--- src/rtl/ps2_host_tx.sv ---
// PS/2 host-to-device transmitter: request-to-send, device-clocked shifting with odd parity,
// stop and ACK check. Drives the shared PS2_CLK/PS2_DATA pins through open-drain enables.
module ps2_host_tx #(
  parameter int unsigned INHIBIT_CYCLES = 12000,
  parameter int unsigned TIMEOUT_CYCLES = 1500000,
  parameter int unsigned FILTER_LEN     = 8
) (
  input  logic       clk,
  input  logic       rst,
  input  logic [7:0] tx_data,
  input  logic       tx_valid,
  output logic       tx_ready,
  output logic       busy,
  input  logic       ps2_clk_in,
  input  logic       ps2_data_in,
  output logic       ps2_clk_oe,
  output logic       ps2_data_oe,
  output logic       done,
  output logic       ack_ok,
  output logic       err_noack,
  output logic       err_timeout
);

  localparam int unsigned CNT_MAX = (TIMEOUT_CYCLES > INHIBIT_CYCLES) ? TIMEOUT_CYCLES : INHIBIT_CYCLES;
  localparam int unsigned CW      = $clog2(CNT_MAX + 1);
  localparam int unsigned FW      = $clog2(FILTER_LEN + 1);
  localparam logic [CW-1:0] INH_LAST = CW'(INHIBIT_CYCLES - 1);
  localparam logic [CW-1:0] TMO_LAST = CW'(TIMEOUT_CYCLES - 1);
  localparam logic [FW-1:0] FLT_LAST = FW'(FILTER_LEN - 1);

  typedef enum logic [2:0] {
    S_IDLE, S_INHIBIT, S_START, S_REQ, S_SHIFT, S_WAIT_IDLE, S_DONE
  } state_t;

  state_t        state_q, state_d;
  logic [1:0]    clk_sync_q, clk_sync_d;
  logic [1:0]    data_sync_q, data_sync_d;
  logic          filt_q, filt_d;
  logic [FW-1:0] fcnt_q, fcnt_d;
  logic          fall_q, fall_d;
  logic [CW-1:0] cnt_q, cnt_d;
  logic [3:0]    bit_q, bit_d;
  logic [7:0]    tx_q, tx_d;
  logic          par_q, par_d;
  logic          ack_q, ack_d;
  logic          clk_oe_q, clk_oe_d;
  logic          data_oe_q, data_oe_d;
  logic          done_q, done_d;
  logic          ack_ok_q, ack_ok_d;
  logic          err_noack_q, err_noack_d;
  logic          err_timeout_q, err_timeout_d;

  always_comb begin
    clk_sync_d  = {clk_sync_q[0], ps2_clk_in};
    data_sync_d = {data_sync_q[0], ps2_data_in};

    // Filtered clock only flips after FILTER_LEN consecutive disagreeing samples.
    filt_d = filt_q;
    fcnt_d = '0;
    if (clk_sync_q[1] != filt_q) begin
      if (fcnt_q == FLT_LAST) filt_d = clk_sync_q[1];
      else                    fcnt_d = fcnt_q + FW'(1);
    end
    fall_d = filt_q & ~filt_d;

    state_d       = state_q;
    cnt_d         = cnt_q;
    bit_d         = bit_q;
    tx_d          = tx_q;
    par_d         = par_q;
    ack_d         = ack_q;
    clk_oe_d      = clk_oe_q;
    data_oe_d     = data_oe_q;
    done_d        = 1'b0;
    ack_ok_d      = 1'b0;
    err_noack_d   = 1'b0;
    err_timeout_d = 1'b0;

    case (state_q)
      S_IDLE: begin
        if (tx_valid) begin
          tx_d      = tx_data;
          par_d     = ~^tx_data;
          cnt_d     = '0;
          bit_d     = '0;
          clk_oe_d  = 1'b1;
          data_oe_d = 1'b0;
          state_d   = S_INHIBIT;
        end
      end
      S_INHIBIT: begin
        if (cnt_q == INH_LAST) begin
          data_oe_d = 1'b1;
          state_d   = S_START;
        end else begin
          cnt_d = cnt_q + CW'(1);
        end
      end
      S_START: begin
        clk_oe_d = 1'b0;
        cnt_d    = '0;
        state_d  = S_REQ;
      end
      S_REQ, S_SHIFT, S_WAIT_IDLE: begin
        // Timeout is checked first so it wins over a fall in the same cycle.
        if (cnt_q == TMO_LAST) begin
          clk_oe_d      = 1'b0;
          data_oe_d     = 1'b0;
          done_d        = 1'b1;
          err_timeout_d = 1'b1;
          state_d       = S_IDLE;
        end else begin
          cnt_d = fall_q ? '0 : cnt_q + CW'(1);
          if (state_q == S_REQ) begin
            if (fall_q) begin
              data_oe_d = ~tx_q[0];
              bit_d     = 4'd1;
              state_d   = S_SHIFT;
            end
          end else if (state_q == S_SHIFT) begin
            if (fall_q) begin
              bit_d = bit_q + 4'd1;
              if (bit_q <= 4'd7) begin
                data_oe_d = ~tx_q[bit_q[2:0]];
              end else if (bit_q == 4'd8) begin
                data_oe_d = ~par_q;
              end else if (bit_q == 4'd9) begin
                data_oe_d = 1'b0;
              end else begin
                ack_d     = ~data_sync_q[1];
                data_oe_d = 1'b0;
                state_d   = S_WAIT_IDLE;
              end
            end
          end else begin
            clk_oe_d  = 1'b0;
            data_oe_d = 1'b0;
            if (filt_q && data_sync_q[1]) begin
              done_d      = 1'b1;
              ack_ok_d    = ack_q;
              err_noack_d = ~ack_q;
              state_d     = S_DONE;
            end
          end
        end
      end
      S_DONE: state_d = S_IDLE;
      default: begin
        clk_oe_d  = 1'b0;
        data_oe_d = 1'b0;
        state_d   = S_IDLE;
      end
    endcase
  end

  always_ff @(posedge clk or posedge rst) begin
    if (rst) begin
      state_q       <= S_IDLE;
      clk_sync_q    <= '1;
      data_sync_q   <= '1;
      filt_q        <= 1'b1;
      fcnt_q        <= '0;
      fall_q        <= 1'b0;
      cnt_q         <= '0;
      bit_q         <= '0;
      tx_q          <= '0;
      par_q         <= 1'b0;
      ack_q         <= 1'b0;
      clk_oe_q      <= 1'b0;
      data_oe_q     <= 1'b0;
      done_q        <= 1'b0;
      ack_ok_q      <= 1'b0;
      err_noack_q   <= 1'b0;
      err_timeout_q <= 1'b0;
    end else begin
      state_q       <= state_d;
      clk_sync_q    <= clk_sync_d;
      data_sync_q   <= data_sync_d;
      filt_q        <= filt_d;
      fcnt_q        <= fcnt_d;
      fall_q        <= fall_d;
      cnt_q         <= cnt_d;
      bit_q         <= bit_d;
      tx_q          <= tx_d;
      par_q         <= par_d;
      ack_q         <= ack_d;
      clk_oe_q      <= clk_oe_d;
      data_oe_q     <= data_oe_d;
      done_q        <= done_d;
      ack_ok_q      <= ack_ok_d;
      err_noack_q   <= err_noack_d;
      err_timeout_q <= err_timeout_d;
    end
  end

  assign tx_ready    = (state_q == S_IDLE);
  assign busy        = (state_q != S_IDLE);
  assign ps2_clk_oe  = clk_oe_q;
  assign ps2_data_oe = data_oe_q;
  assign done        = done_q;
  assign ack_ok      = ack_ok_q;
  assign err_noack   = err_noack_q;
  assign err_timeout = err_timeout_q;

endmodule

--- config.mk ---
export PLATFORM = asap7
export DESIGN_NAME = ps2_host_tx
export DESIGN_NICKNAME = d
export VERILOG_FILES = /design/src/rtl/ps2_host_tx.sv
export SDC_FILE = /design/constraint.sdc
export NUM_CORES = 1
export LEC_CHECK = 0
export ABC_AREA = 1
export BUFFER_PORTS_ARGS = -buffer_cell BUFx2_ASAP7_75t_R
export CORE_ASPECT_RATIO = 0.6
export CORE_MARGIN = 1
export CORE_UTILIZATION = 55
export CORNER = BC
export CTS_CLUSTER_SIZE = 40
export DETAILED_ROUTE_END_ITERATION = 6
export PLACE_DENSITY = 0.78
export SETUP_SLACK_MARGIN = 15.0
export SLEW_MARGIN = 40
export SYNTH_ARGS = -nofsm -noshare
export SYNTH_HDL_FRONTEND = slang
export SYNTH_SLANG_ARGS = --single-unit
--- constraint.sdc ---
# times in ps, capacitances in fF
create_clock -name clk -period 210 [get_ports clk]
set_clock_uncertainty 15 [all_clocks]
set_input_delay 42 -clock clk [delete_from_list [all_inputs] [get_ports clk]]
set_output_delay 42 -clock clk [all_outputs]
set_load 2 [all_outputs]
==> run summary, run 1 <==
The flow ran to the end, but the final reports show violations. The checks that failed: negative setup slack. The share of post-route cells with drive strength above 1 was 40.8%.

For the number of pins exceeding their max-slew limit in the final report, the log shows 0. Once the floorplan was initialized, standard cells occupied 56.7% of the core. Traced cell by cell, the critical path runs through INVx1 > NOR2x1 > NAND2x1 > NOR2x1 > NAND3x1 > OAI21x1 > NOR2x2 > BUFx6f > NAND3x1 > NAND2x1.

Summing all placed instances gives a cell area of 66.7 um^2. Summed over all instances, the cell type with the most area after synthesis is DFFASRHQNx1_ASAP7_75t_R. Number of remaining DRC errors: 0. Kind of critical path: flop to flop.

The cell at the slowest stage of the critical path is DFFASRHQNx1_ASAP7_75t_R. Summed over all layers, the routed wires come to 1190 um. The cell area that synthesis handed to floorplanning was 55.1 um^2. On the critical path the largest part of the delay comes from simple AND/OR/NAND/NOR gates. The die extent in x works out to 14.9 um.

The tools report the number of distinct library cell variants in the gate-level netlist after synthesis as 34. TritonCTS built the clock tree. The worst-case IR drop observed on VDD is 0.00955 V. Leakage power: 45.2 nW. 0 antenna diodes ended up in the layout. The smallest clock period supported by the final layout is computed as 225 ps.

The clock transition at the registers of the reported paths came out at 24 ps. The most common cell in the synthesized netlist is NAND2x1_ASAP7_75t_R. The die covers 146 um^2. The synthesized netlist cell count is 419, and the fmax is 4.45 GHz.

Once placement completed, the tool counted placed cells totaling 616. Clock tree synthesis inserted a total of 5 buffers. Once detail routing completed, the nets flagged for antenna violations numbered 0.

The longest clock path from root to sink contains 2 buffers. The layout overhead on the synthesized area is 33.2%, and the overall overflow remaining after global route is 0. At the end of routability-driven placement, the weighted congestion stood at 0.610.

Data on the critical path is required at its endpoint by 227 ps. The tools report the cell chosen for the clock root as BUFx4_ASAP7_75t_R. The detailed-route via count was 4326; the die height was 9.75 um. The tightest hold path in the finished design has a slack of 1.67 ps.

For the deepest level of the CTS H-tree, the log shows 2. The tightest min-delay check is of the input port to flop type. The first global-routing pass estimated 1840 um of wire.

The data arrival time at the worst-slack endpoint was 242 ps. In the synthesized netlist the dominant register cell turns out to be DFFASRHQNx1_ASAP7_75t_R. The tools report the total of warnings raised by yosys as 1. The run gives 627 as the net total in the final layout.

The total area inside the core boundary comes to 97.2 um^2. Using the TritonRoute via totals, the vias-per-cell ratio works out to 6.45. Max-cap violations in this run came to 0.

The top cell type's share of synthesized area is 37.1%. The maximum net fanout on the critical path is 7, and the number of global-route vias before repair is 3887. The run gives 28 as the row count. The commonest cells after synthesis are NAND2x1_ASAP7_75t_R (65), INVx1_ASAP7_75t_R (62), DFFASRHQNx1_ASAP7_75t_R (54).

The tools report the hold violation count in the final report as 0. The post-synthesis sequential element count was 54; the average routed wire per standard cell was 1.78 um. The run gives 9.75% as the total global routing track utilization. Excluding fillers, the count of instances in the completed layout stands at 671. Critical path endpoint category: a flop.

The final setup slack of the worst path was -14.7 ps; the transition time of the tightest slew-check pin was 68.7 ps. The share of synthesized area occupied by flip-flops and latches was 37.1%; the peak per-stage delay on the critical path was 53 ps. The tools report the clock latency of the later-clocked register in the worst-skew pair as 46 ps. Of all flip-flops after synthesis, the portion carrying an async set or reset was 100%. The first TritonRoute pass finished after 3 iterations.

The number of DRC markers after the initial detailed-route iteration is 61. The number of port buffers was 20; the CTS sink count was 54. Setup repair after global routing could not meet its margin everywhere. The worst-case headroom to the max-slew limit was 78.5%.

The final design instance area without fill is 73.4 um^2. Power spread over the standard cell area amounts to 28100 nW/um^2. Entering global routing, the biggest net connects 27 pins. Setup violations remaining at the end of the flow were counted as 31. After synthesis, the cell types taking the most area are DFFASRHQNx1_ASAP7_75t_R (37%), NAND2x1_ASAP7_75t_R (10%), OAI21x1_ASAP7_75t_R (9.1%).

The wire-length estimate of the detail-placed layout is 857 um. The share of the cycle needed by the critical path after routing works out to 107%. The worst setup path is launched from a flop.

The number of buffers and inverters on the critical path is 2. In this run the count of I/O pins placed on the die edge is 21. Each instance of the synthesized netlist takes up on average 0.132 um^2.
[per-layer routing]
layer | wire length (um) | global-route usage, %
M2 | 457 | 25.8
M3 | 543 | 17.9
M4 | 180 | 2.64
M5 | 13 | 1.20
M6 | 0 | 0
M7 | 0 | 0
[sequential cells by signal, indices dropped and copies added, names as in the netlist]
signal	flops
err_noack	1
filt_q	1
ack_q	1
cnt_q	21
ps2_data_oe	1
tx_q	8
fcnt_q	4
bit_q	4
ps2_clk_oe	1
par_q	1
data_sync_q	2
err_timeout	1
state_q	3
fall_q	1
ack_ok	1
done	1
clk_sync_q	2
[kinds of logic after synthesis]
family	synth area share, %
AO/OA/AOI/OAI	19.5
flip-flops	37.1
XOR/XNOR	3.78
other	0.0794
buffers and inverters	8.60
AND/OR/NAND/NOR	30.9
[per-stage QoR]
| stage | TNS, ps | util (%) | worst slack [ps] | power, mW |
|---|---|---|---|---|
| after global placement | -59.3 | 68.7 | -6.51 | 1.60 |
| after detailed placement | -122 | 68.7 | -8.57 | 1.61 |
| after global routing | -376 | 75.5 | -19.5 | 2.12 |
| after CTS | -122 | 73.6 | -9.74 | 1.97 |
| after floorplan | -429 | - | -24.2 | 1.32 |
| final | -218 | 75.5 | -14.7 | 2.06 |
[timing repair]
action                                  4_1_cts  5_1_grt
pin swaps                                    32       16
hold buffers                                 14        0
setup buffers                                19        9
endpoints found under the setup margin       44       45
resized for setup                            21       20
hold endpoints to repair                     20        0
gates cloned                                  4        1
[power breakdown]
| part | internal [mW] | switching [mW] |
|---|---|---|
| sequential | 0.396 | 0.0821 |
| clock | 0.0667 | 0.136 |
| combinational | 0.675 | 0.705 |
[worst register-to-register path, stage delays in order, from the launching register on]
cell and delay, ps:
DFFASRHQNx1_ASAP7_75t_R 53, INVx1_ASAP7_75t_R 17, NOR2x1_ASAP7_75t_R 11, NAND2x1_ASAP7_75t_R 11, NOR2x1_ASAP7_75t_R 12, NAND3x1_ASAP7_75t_R 17, OAI21x1_ASAP7_75t_R 14, NOR2x2_ASAP7_75t_R 20
BUFx6f_ASAP7_75t_R 21, NAND3x1_ASAP7_75t_R 10, NAND2x1_ASAP7_75t_R 11
[placed cells by master (no fill, tap or decap), types with 10 or more instances in the layout]
| master | synthesis | layout |
|---|---|---|
| AOI21x1_ASAP7_75t_R | 11 | 11 |
| NAND2x2_ASAP7_75t_R | 3 | 20 |
| OA21x2_ASAP7_75t_R | 22 | 22 |
| AND3x1_ASAP7_75t_R | 16 | 15 |
| NOR2x1_ASAP7_75t_R | 43 | 40 |
| NAND3x1_ASAP7_75t_R | 13 | 13 |
| AND2x2_ASAP7_75t_R | 12 | 12 |
| XOR2x2_ASAP7_75t_R | 10 | 10 |
| BUFx3_ASAP7_75t_R | 7 | 96 |
| DFFASRHQNx1_ASAP7_75t_R | 54 | 54 |
| INVx2_ASAP7_75t_R | 4 | 10 |
| INVx1_ASAP7_75t_R | 62 | 57 |
| BUFx6f_ASAP7_75t_R | 2 | 18 |
| NAND2x1_ASAP7_75t_R | 65 | 49 |
| BUFx2_ASAP7_75t_R | 6 | 32 |
| TIEHIx1_ASAP7_75t_R | 1 | 54 |
| OAI21x1_ASAP7_75t_R | 43 | 43 |
| AO21x1_ASAP7_75t_R | 12 | 12 |
[path summary, 6_finish.rpt]
kind	start	endpoint	slack [ps]	cells past startpoint
max in group asynchronous	rst	cnt_q[1]	111	5
worst min-delay path	ps2_clk_in	clk_sync_q[0]	2	3
worst min register to register	clk_sync_q[0]	clk_sync_q[1]	17	1
worst max register to register	cnt_q[12]	cnt_q[20]	-15	10
worst max-delay path	cnt_q[12]	cnt_q[20]	-15	10
min in group asynchronous	rst	fall_q	9	4
[area by class of cell]
cell class	instances	area [um^2]
clock buffer	5	0.510
inverter	68	3.21
clock inverter	3	0.248
sequential	54	20.5
multi-input combinational	281	31.2
tap	56	1.63
fill	456	23.8
timing repair inverter	3	0.262
timing repair buffer	147	13.5
tie	54	2.36
Note: power is estimated with default switching activity, not from simulation.
==> inputs of run 2 (changes only) <==
- ABC_CLOCK_PERIOD_IN_PS: not set -> 210
- CORE_ASPECT_RATIO: 0.6 -> not set
- GPL_ROUTABILITY_DRIVEN: not set -> 0
==> run 2 against run 1 <==
Compared with the run above:
- the run still ends with negative setup slack unresolved
- first-iteration DRC count shrank 28%
- register-to-register slack got worse by 7 ps
- clock-buffer cell count unchanged
- fmax shrank 2.8%
- wire length decreased by 6.2%
- sequential power down 2%
- non-clock buffer count fell by 2
- critical path depth unchanged
- global-route usage fell by 0.34 points
- power is 3.3% lower
- highest routed layer unchanged
==> run summary, run 2 (same netlist as run 1, synthesis figures left out) <==
The run finished, with violations left. The final reports fail on negative setup slack. The transition time of the tightest slew-check pin works out to 98.2 ps (+29.5 ps). The detailed-routing iteration count for the pre-antenna-repair pass came out at 4 (+1). The library cell used most frequently in the layout, excluding fill and tap cells, is BUFx3_ASAP7_75t_R. Setup repair after global routing could not meet its margin everywhere. The share of the cycle needed by the critical path after routing is 110% (+3.1 points). The worst hold path class is input port to flop. The total global routing track utilization was 9.41% (-0.34 points).

The depth of the most critical reg-to-reg path was 10 (unchanged); the maximum net fanout on the critical path was 7 (unchanged). The largest registers in the layout are cnt_q x21, tx_q x8. The clock transition at the registers of the reported paths was 40 ps (+17 ps); the number of flip-flops in the largest register was 21 (unchanged). The overall overflow remaining after global route came out at 0 (unchanged). Effective utilization at floorplan: 57.1% (+0.34 points).

The worst hold path terminates at tx_q[7]. The critical path is of the flop to flop type. The run gives 4144 (-4.2%) as the detailed-route via count. The run gives 247 ps (+5 ps) as the data arrival time at the worst-slack endpoint. The logs give 225 ps (-2 ps) for the required arrival time at the worst endpoint and 34 (+9.7%) for the number of endpoints failing setup at the final stage.

The tools report the hold violation count in the final report as 0 (unchanged). The clock latency of the later-clocked register in the worst-skew pair is 46 ps (about the same), and the post-route minimum period is 231 ps (+6.56 ps). The tools report the leakage power as 44.8 nW (-1.1%). The top cell types in the final layout, fill and taps aside, are BUFx3_ASAP7_75t_R (92), INVx1_ASAP7_75t_R (56), DFFASRHQNx1_ASAP7_75t_R (54), TIEHIx1_ASAP7_75t_R (54), NAND2x1_ASAP7_75t_R (53).

The area of the core was 96.6 um^2 (-0.60%). Counting flops per register, the top entry is cnt_q. The row count is 36 (+29%), and the number of DRC markers after the initial detailed-route iteration is 44 (-28%). The logs give 144 um^2 (-0.91%) for the floorplan die area and 4.32 GHz (-2.8%) for the fmax. The antenna diode count came out at 0 (unchanged).

The share of post-route cells with drive strength above 1 is 39.6% (-1.2 points), and the final setup slack of the worst path is -21.3 ps (-6.56 ps). The number of vias per cell after detailed routing works out to 6.07 (-5.9%). In this run the clock root is driven by a BUFx2_ASAP7_75t_R. The number of cells on the worst hold path was 3 (unchanged); the die extent in x was 12.0 um (-20%).

In this run the most critical hold path is launched from tx_data[7]. STA classifies the critical path startpoint as a flop. The net total in the final layout is 623 (-0.64%), and the number of remaining DRC errors is 0 (unchanged). The number of nets still failing antenna checks after routing was 0 (unchanged); the number of port buffers was 20 (unchanged).

The worst setup timing slack at the placement stage is -12.3 ps (-3.70 ps), and the first-pass GRT wire length is 1830 um (-0.98%). The run gives -21 ps (-7 ps) as the minimum setup slack among reg-to-reg paths. The tools report the largest net degree at the start of global routing as 27 (unchanged). Number of max-cap violations: 0 (unchanged). In this run the critical register-to-register path is launched from cnt_q[12].

The layout overhead on the synthesized area was 32.6%; the deepest level of the CTS H-tree was 2 (unchanged). The CTS buffer count came out at 5 (unchanged). The number of global-route vias before repair came out at 4017 (+3.3%). The run gives 0 (unchanged) as the number of pins exceeding their max-slew limit in the final report. The die height is 12.0 um (+23%), and the half-perimeter wire length after placement is 800 um (-6.6%). The run gives 1120 um (-6.2%) as the detailed-route wire length. The average routed wire per standard cell was 1.64 um (-7.9%).

The critical path endpoint category was a flop. The power per standard cell area came out at 27300 nW/um^2 (-2.8%). The number of inserted filler cells in the final layout is 427 (-6.4%), and the worst-case headroom to the max-slew limit is 69.3% (-9.2 points). The peak ir drop on the vdd network came out at 0.0128 V (+34%).

The final design instance area without fill was 73.1 um^2 (-0.46%); the CTS sink count was 54 (unchanged). Maximum buffer depth of the clock tree: 2 (unchanged). The endpoint identified for the worst register-to-register timing path is cnt_q[7].

TritonCTS built the clock tree. The total cell area at the placement stage was 66.3 um^2 (-0.61%). The number of I/O pins is 21 (unchanged).
run 2: changes by cell type in the layout (fill, tap and decap cells not counted), moves of 2 or more:
cell	before	now
BUFx2_ASAP7_75t_R	32	39
BUFx3_ASAP7_75t_R	96	92
BUFx4_ASAP7_75t_R	5	0
INVx5_ASAP7_75t_R	0	2
NAND2x1_ASAP7_75t_R	49	53
NAND2x2_ASAP7_75t_R	20	15
NOR2x1_ASAP7_75t_R	40	42
NOR2x2_ASAP7_75t_R	9	7
run 2: final cells by class:
type                       instances  area, um^2  share of cell area [%]
tap                               72        2.10                    2.87
clock buffer                       5       0.365                   0.499
tie                               54        2.36                    3.23
clock inverter                     3       0.248                   0.339
sequential                        54        20.5                    28.0
timing repair inverter             2       0.219                   0.299
timing repair buffer             145        13.3                    18.2
multi-input combinational        280        30.7                    42.1
inverter                          68        3.27                    4.47
run 2: per-layer routing:
layer	part of all wire [%]	vias up	GRT usage [%]	wire [um]
M3	55	217	21.0	618
M4	8.1	22	1.76	91
M2	35	2258	20.9	391
M6	0	0	0	0
M7	0	-	0	0
M1	-	1647	-	-
M5	1.6	0	1.82	18
run 2: timing repair:
| action | in CTS | in global routing |
|---|---|---|
| endpoints found under the setup margin | 45 | 37 |
| endpoints found under the hold margin | 29 | 3 |
| pin swaps | 15 | 26 |
| gates cloned | 2 | 2 |
| hold buffers | 13 | 3 |
| setup buffers | 24 | 9 |
| resized for setup | 21 | 22 |
run 2: how the worst max path moves through the flow:
stage / cells past startpoint / start / slack, ps / endpoint
2_1_floorplan: 9 / cnt_q[0] / -24 / cnt_q[14]
3_3_place_gp: 11 / cnt_q[5] / -9 / state_q[1]
3_5_place_dp: 11 / cnt_q[5] / -12 / state_q[1]
4_1_cts: 12 / cnt_q[5] / -14 / state_q[1]
5_1_grt: 10 / cnt_q[12] / -26 / cnt_q[7]
6_report: 10 / cnt_q[12] / -21 / cnt_q[7]
run 2: where the power goes:
group | leakage, nW | internal (mW) | switching, mW | total [mW]
sequential | 5.79 | 0.397 | 0.0709 | 0.468
combinational | 38.6 | 0.654 | 0.691 | 1.34
clock | 0.397 | 0.0438 | 0.137 | 0.181
run 2: critical path, cell delays in order, from the launching register on:
cell,delay [ps]
DFFASRHQNx1_ASAP7_75t_R,56
INVx1_ASAP7_75t_R,15
NOR2x1_ASAP7_75t_R,11
NAND2x1_ASAP7_75t_R,11
NOR2x1_ASAP7_75t_R,14
NAND3x1_ASAP7_75t_R,17
OAI21x1_ASAP7_75t_R,13
NOR2x2_ASAP7_75t_R,24
BUFx6f_ASAP7_75t_R,20
INVx6_ASAP7_75t_R,6
OAI21x1_ASAP7_75t_R,10
run 2: metrics by stage:
stage / util [%] / cells / hold slack, ps / power, mW / TNS [ps]
global placement: 68.7 / 622 / 15.9 / 1.57 / -73.5
floorplan: - / 472 / 15.8 / 1.32 / -429
global route: 75.6 / 683 / 3.92 / 2.06 / -604
detailed placement: 68.7 / 622 / 16.8 / 1.59 / -122
CTS: 73.4 / 669 / 0.484 / 1.90 / -225
finish: 75.6 / 683 / 5.56 / 1.99 / -413
==> inputs of run 3 (changes only) <==
- CORE_UTILIZATION: 55 -> 30
- CTS_BUF_LIST: not set -> BUFx2_ASAP7_75t_R BUFx4_ASAP7_75t_R BUFx8_ASAP7_75t_R
- CTS_CLUSTER_SIZE: 40 -> not set
- PLACE_DENSITY: 0.78 -> not set
==> run 3 against run 2 <==
Compared with the run above:
- the run still ends with negative setup slack unresolved
- sequential cell count did not move
- largest cell class unchanged
- fmax rose by 4.0%
- clock-buffer cell count did not move
- clock power rose by 23%
- non-clock buffer count rose by 4
- power rose by 3.4%
- cell area rose by 3.1%
- wire length did not move
- cell count rose by 4.5%
- highest routed layer unchanged
- first-iteration DRC count rose by 16%
- critical path type unchanged
- die area rose by 68%
==> run summary, run 3 (same netlist as run 1, synthesis figures left out) <==
The number of inserted filler cells in the final layout was 872 (+100%). The clock latency of the later-clocked register in the worst-skew pair came out at 47 ps (about the same). The run gives 10.8% (+1.7 points) as the share of power burned in the clock network. The run gives 5 (unchanged) as the CTS buffer count. The share of the cycle needed by the critical path after routing was 106% (-4.2 points); the area of combinational cells with multiple inputs was 31.2 um^2 (+1.7%). The final reports fail on negative setup slack. Ranked by flip-flop count, first place goes to cnt_q. The switching power is 0.911 mW (+1.4%), and the number of nets still failing antenna checks after routing is 0 (unchanged). The tools report the M3 wire length as 580 um (-6.1%).

The tools report the number of global-route vias before repair as 4078 (+1.5%). The die height is 15.6 um (+30%). For the worst-case headroom to the max-slew limit, the log shows 72.8% (+3.5 points). TritonCTS built the clock tree. The switching portion of total power works out to 44.2% (-0.86 points).

The tools report the number of pins exceeding their max-slew limit in the final report as 0 (unchanged). The transition time of the tightest slew-check pin was 87.0 ps (-11.2 ps). Setup repair after global routing could not meet its margin everywhere. The final setup slack of the worst path was -12.4 ps (+8.82 ps); the deepest level of the CTS H-tree was 2 (unchanged). Maximum buffer depth of the clock tree: 2 (unchanged). Highest routing layer actually used: M5. The tools report the fmax as 4.50 GHz (+4.0%). The worst setup path is launched from a flop. The share of post-route cells with drive strength above 1 is 40.4% (+0.81 points). For the row count, the log shows 49 (+36%). Hold violation count in the final report: 0 (unchanged).

The logs give 25 (-7.4%) for the largest net degree at the start of global routing and 0 (unchanged) for the antenna diode count. The sequential fraction of design power is 22.6% (-0.9 points), and the layout overhead on the synthesized area is 36.7%. The run gives 4 (unchanged) as the detailed-routing iteration count for the pre-antenna-repair pass. The die extent in x works out to 15.6 um (+30%).

The wire length on M2 is 450 um (+15%). Post-route minimum period: 222 ps (-8.82 ps). The flow ran to the end, but the final reports show violations. Detailed-route via count: 4107 (-0.89%). Worst hold path class: input port to async pin. The run gives 42.2% (-33 points) as the final design utilization.

The tools report the number of max-cap violations as 0 (unchanged). The net total in the final layout was 628 (+0.80%); the number of port buffers was 20 (unchanged). The clock transition at the registers of the reported paths was 26 ps (-14 ps); the overall overflow remaining after global route was 0 (unchanged). The average routed wire per standard cell came out at 1.57 um (-4.3%). The run gives 241 ps (-6 ps) as the data arrival time at the worst-slack endpoint. The first-pass GRT wire length is 1910 um (+4.5%), and the effective utilization at floorplan is 30.9% (-26 points). The logs give 0 (unchanged) for the number of remaining DRC errors and 45.5 nW (+1.7%) for the leakage power.

The maximum net fanout on the critical path works out to 6 (-1). The number of flip-flops in the largest register was 21 (unchanged); the floorplan die area was 242 um^2 (+68%). Leaving out fill and tap cells, the most frequent cell in the layout is BUFx3_ASAP7_75t_R. Total global routing track utilization: 5.98% (-3.4 points). CTS sink count: 54 (unchanged).

The number of endpoints failing setup at the final stage was 33 (-2.9%); the power per standard cell area was 27300 nW/um^2 (+0.23%). The detailed-route wire length was 1120 um (unchanged). The kind of critical path is flop to flop. Critical path endpoint category: a flop.

The share of total power in combinational logic is 66.6% (-0.9 points), and the number of DRC markers after the initial detailed-route iteration is 51 (+16%). The routed length on M4 came out at 67 um (-26%). Total area of sequential cells: 20.5 um^2 (unchanged).

The area of the core was 179 um^2 (+85%). The tree is rooted in a BUFx4_ASAP7_75t_R. The half-perimeter wire length after placement is 832 um (+4.1%). Leaving out fill and tap cells, the most frequent cells in the layout are BUFx3_ASAP7_75t_R (93), NAND2x1_ASAP7_75t_R (58), INVx1_ASAP7_75t_R (56), DFFASRHQNx1_ASAP7_75t_R (54), TIEHIx1_ASAP7_75t_R (54). For the worst setup timing slack at the placement stage, the log shows -8.78 ps (+3.49 ps).

The number of vias per cell after detailed routing was 5.75 (-5.2%); the number of I/O pins was 21 (unchanged). The design internal power was 1.15 mW (+5.0%). The run gives 0.00650 V (-49%) as the peak ir drop on the vdd network. The required arrival time at the worst endpoint is 228 ps (+3 ps). In the final layout, the registers with the most flip-flops are cnt_q x21, tx_q x8.
## run 3: cell count changes in the layout (fill, tap and decap cells not counted), moves of 2 or more
cell,before,now
BUFx2_ASAP7_75t_R,39,34
BUFx4f_ASAP7_75t_R,0,2
AND3x4_ASAP7_75t_R,1,3
INVx6_ASAP7_75t_R,2,4
NAND3x2_ASAP7_75t_R,1,4
NAND2x2_ASAP7_75t_R,15,10
NOR2x2_ASAP7_75t_R,7,9
NOR2x1_ASAP7_75t_R,42,40
NAND2x1_ASAP7_75t_R,53,58
NAND3x1_ASAP7_75t_R,13,10
BUFx4_ASAP7_75t_R,0,5
INVx4_ASAP7_75t_R,2,0
## run 3: power by group through the flow
stage	Sequential, mW	Combinational (mW)	Clock (mW)
3_5_place_dp	0.484	1.16	0
5_1_grt	0.471	1.43	0.237
4_1_cts	0.466	1.36	0.227
3_3_place_gp	0.482	1.15	0
6_report	0.465	1.37	0.222
2_1_floorplan	0.465	0.851	0
## run 3: worst paths after layout
| kind | startpoint | to | slack [ps] | depth (start not counted) |
|---|---|---|---|---|
| worst max register to register | cnt_q[15] | cnt_q[11] | -12 | 10 |
| min in group clk | tx_data[7] | tx_q[7] | 6 | 3 |
| max in group asynchronous | rst | ps2_data_oe | 113 | 4 |
| worst max-delay path | cnt_q[15] | cnt_q[11] | -12 | 10 |
| worst min register to register | data_sync_q[0] | data_sync_q[1] | 17 | 1 |
| worst min-delay path | rst | fcnt_q[0] | 6 | 3 |
## run 3: critical path: stages (launching register included)
cell	delay, ps
DFFASRHQNx1_ASAP7_75t_R	57
AND2x2_ASAP7_75t_R	22
NAND2x1_ASAP7_75t_R	11
NOR3x1_ASAP7_75t_R	16
NAND2x2_ASAP7_75t_R	13
OAI21x1_ASAP7_75t_R	10
NOR2x2_ASAP7_75t_R	11
BUFx6f_ASAP7_75t_R	17
BUFx6f_ASAP7_75t_R	15
NAND2x1_ASAP7_75t_R	9
OAI21x1_ASAP7_75t_R	6
## run 3: layout make-up
class	instances	area share [%]
clock inverter	3	0.735
clock buffer	5	0.677
inverter	68	4.28
timing repair inverter	3	0.464
tap	98	3.79
tie	54	3.14
multi-input combinational	280	41.5
timing repair buffer	149	18.3
sequential	54	27.2
## run 3: layer usage
metal,up-vias,global-route usage (%)
M7,-,0
M4,24,1.28
M2,2265,13.7
M5,0,1.39
M6,0,0
M1,1654,-
M3,164,12.5
## run 3: metrics by stage
| stage | power [mW] | setup TNS [ps] | cells | instance area (um^2) | hold slack, ps |
|---|---|---|---|---|---|
| floorplan | 1.32 | -429 | 472 | 57.5 | 15.8 |
| global placement | 1.63 | -109 | 658 | 68.1 | 16.5 |
| detailed placement | 1.64 | -121 | 658 | 68.1 | 16.8 |
| CTS | 2.06 | -111 | 706 | 74.2 | 4.31 |
| global route | 2.14 | -414 | 714 | 75.3 | 3.98 |
| finish | 2.06 | -183 | 714 | 75.3 | 6.00 |
## run 3: what timing repair did
item / CTS / global route
endpoints found under the hold margin: 28 / 0
pin swaps: 27 / 19
hold buffers: 16 / 0
endpoints found under the setup margin: 44 / 36
setup buffers: 19 / 8
gates resized for setup: 45 / 6
gates cloned: 5 / 0
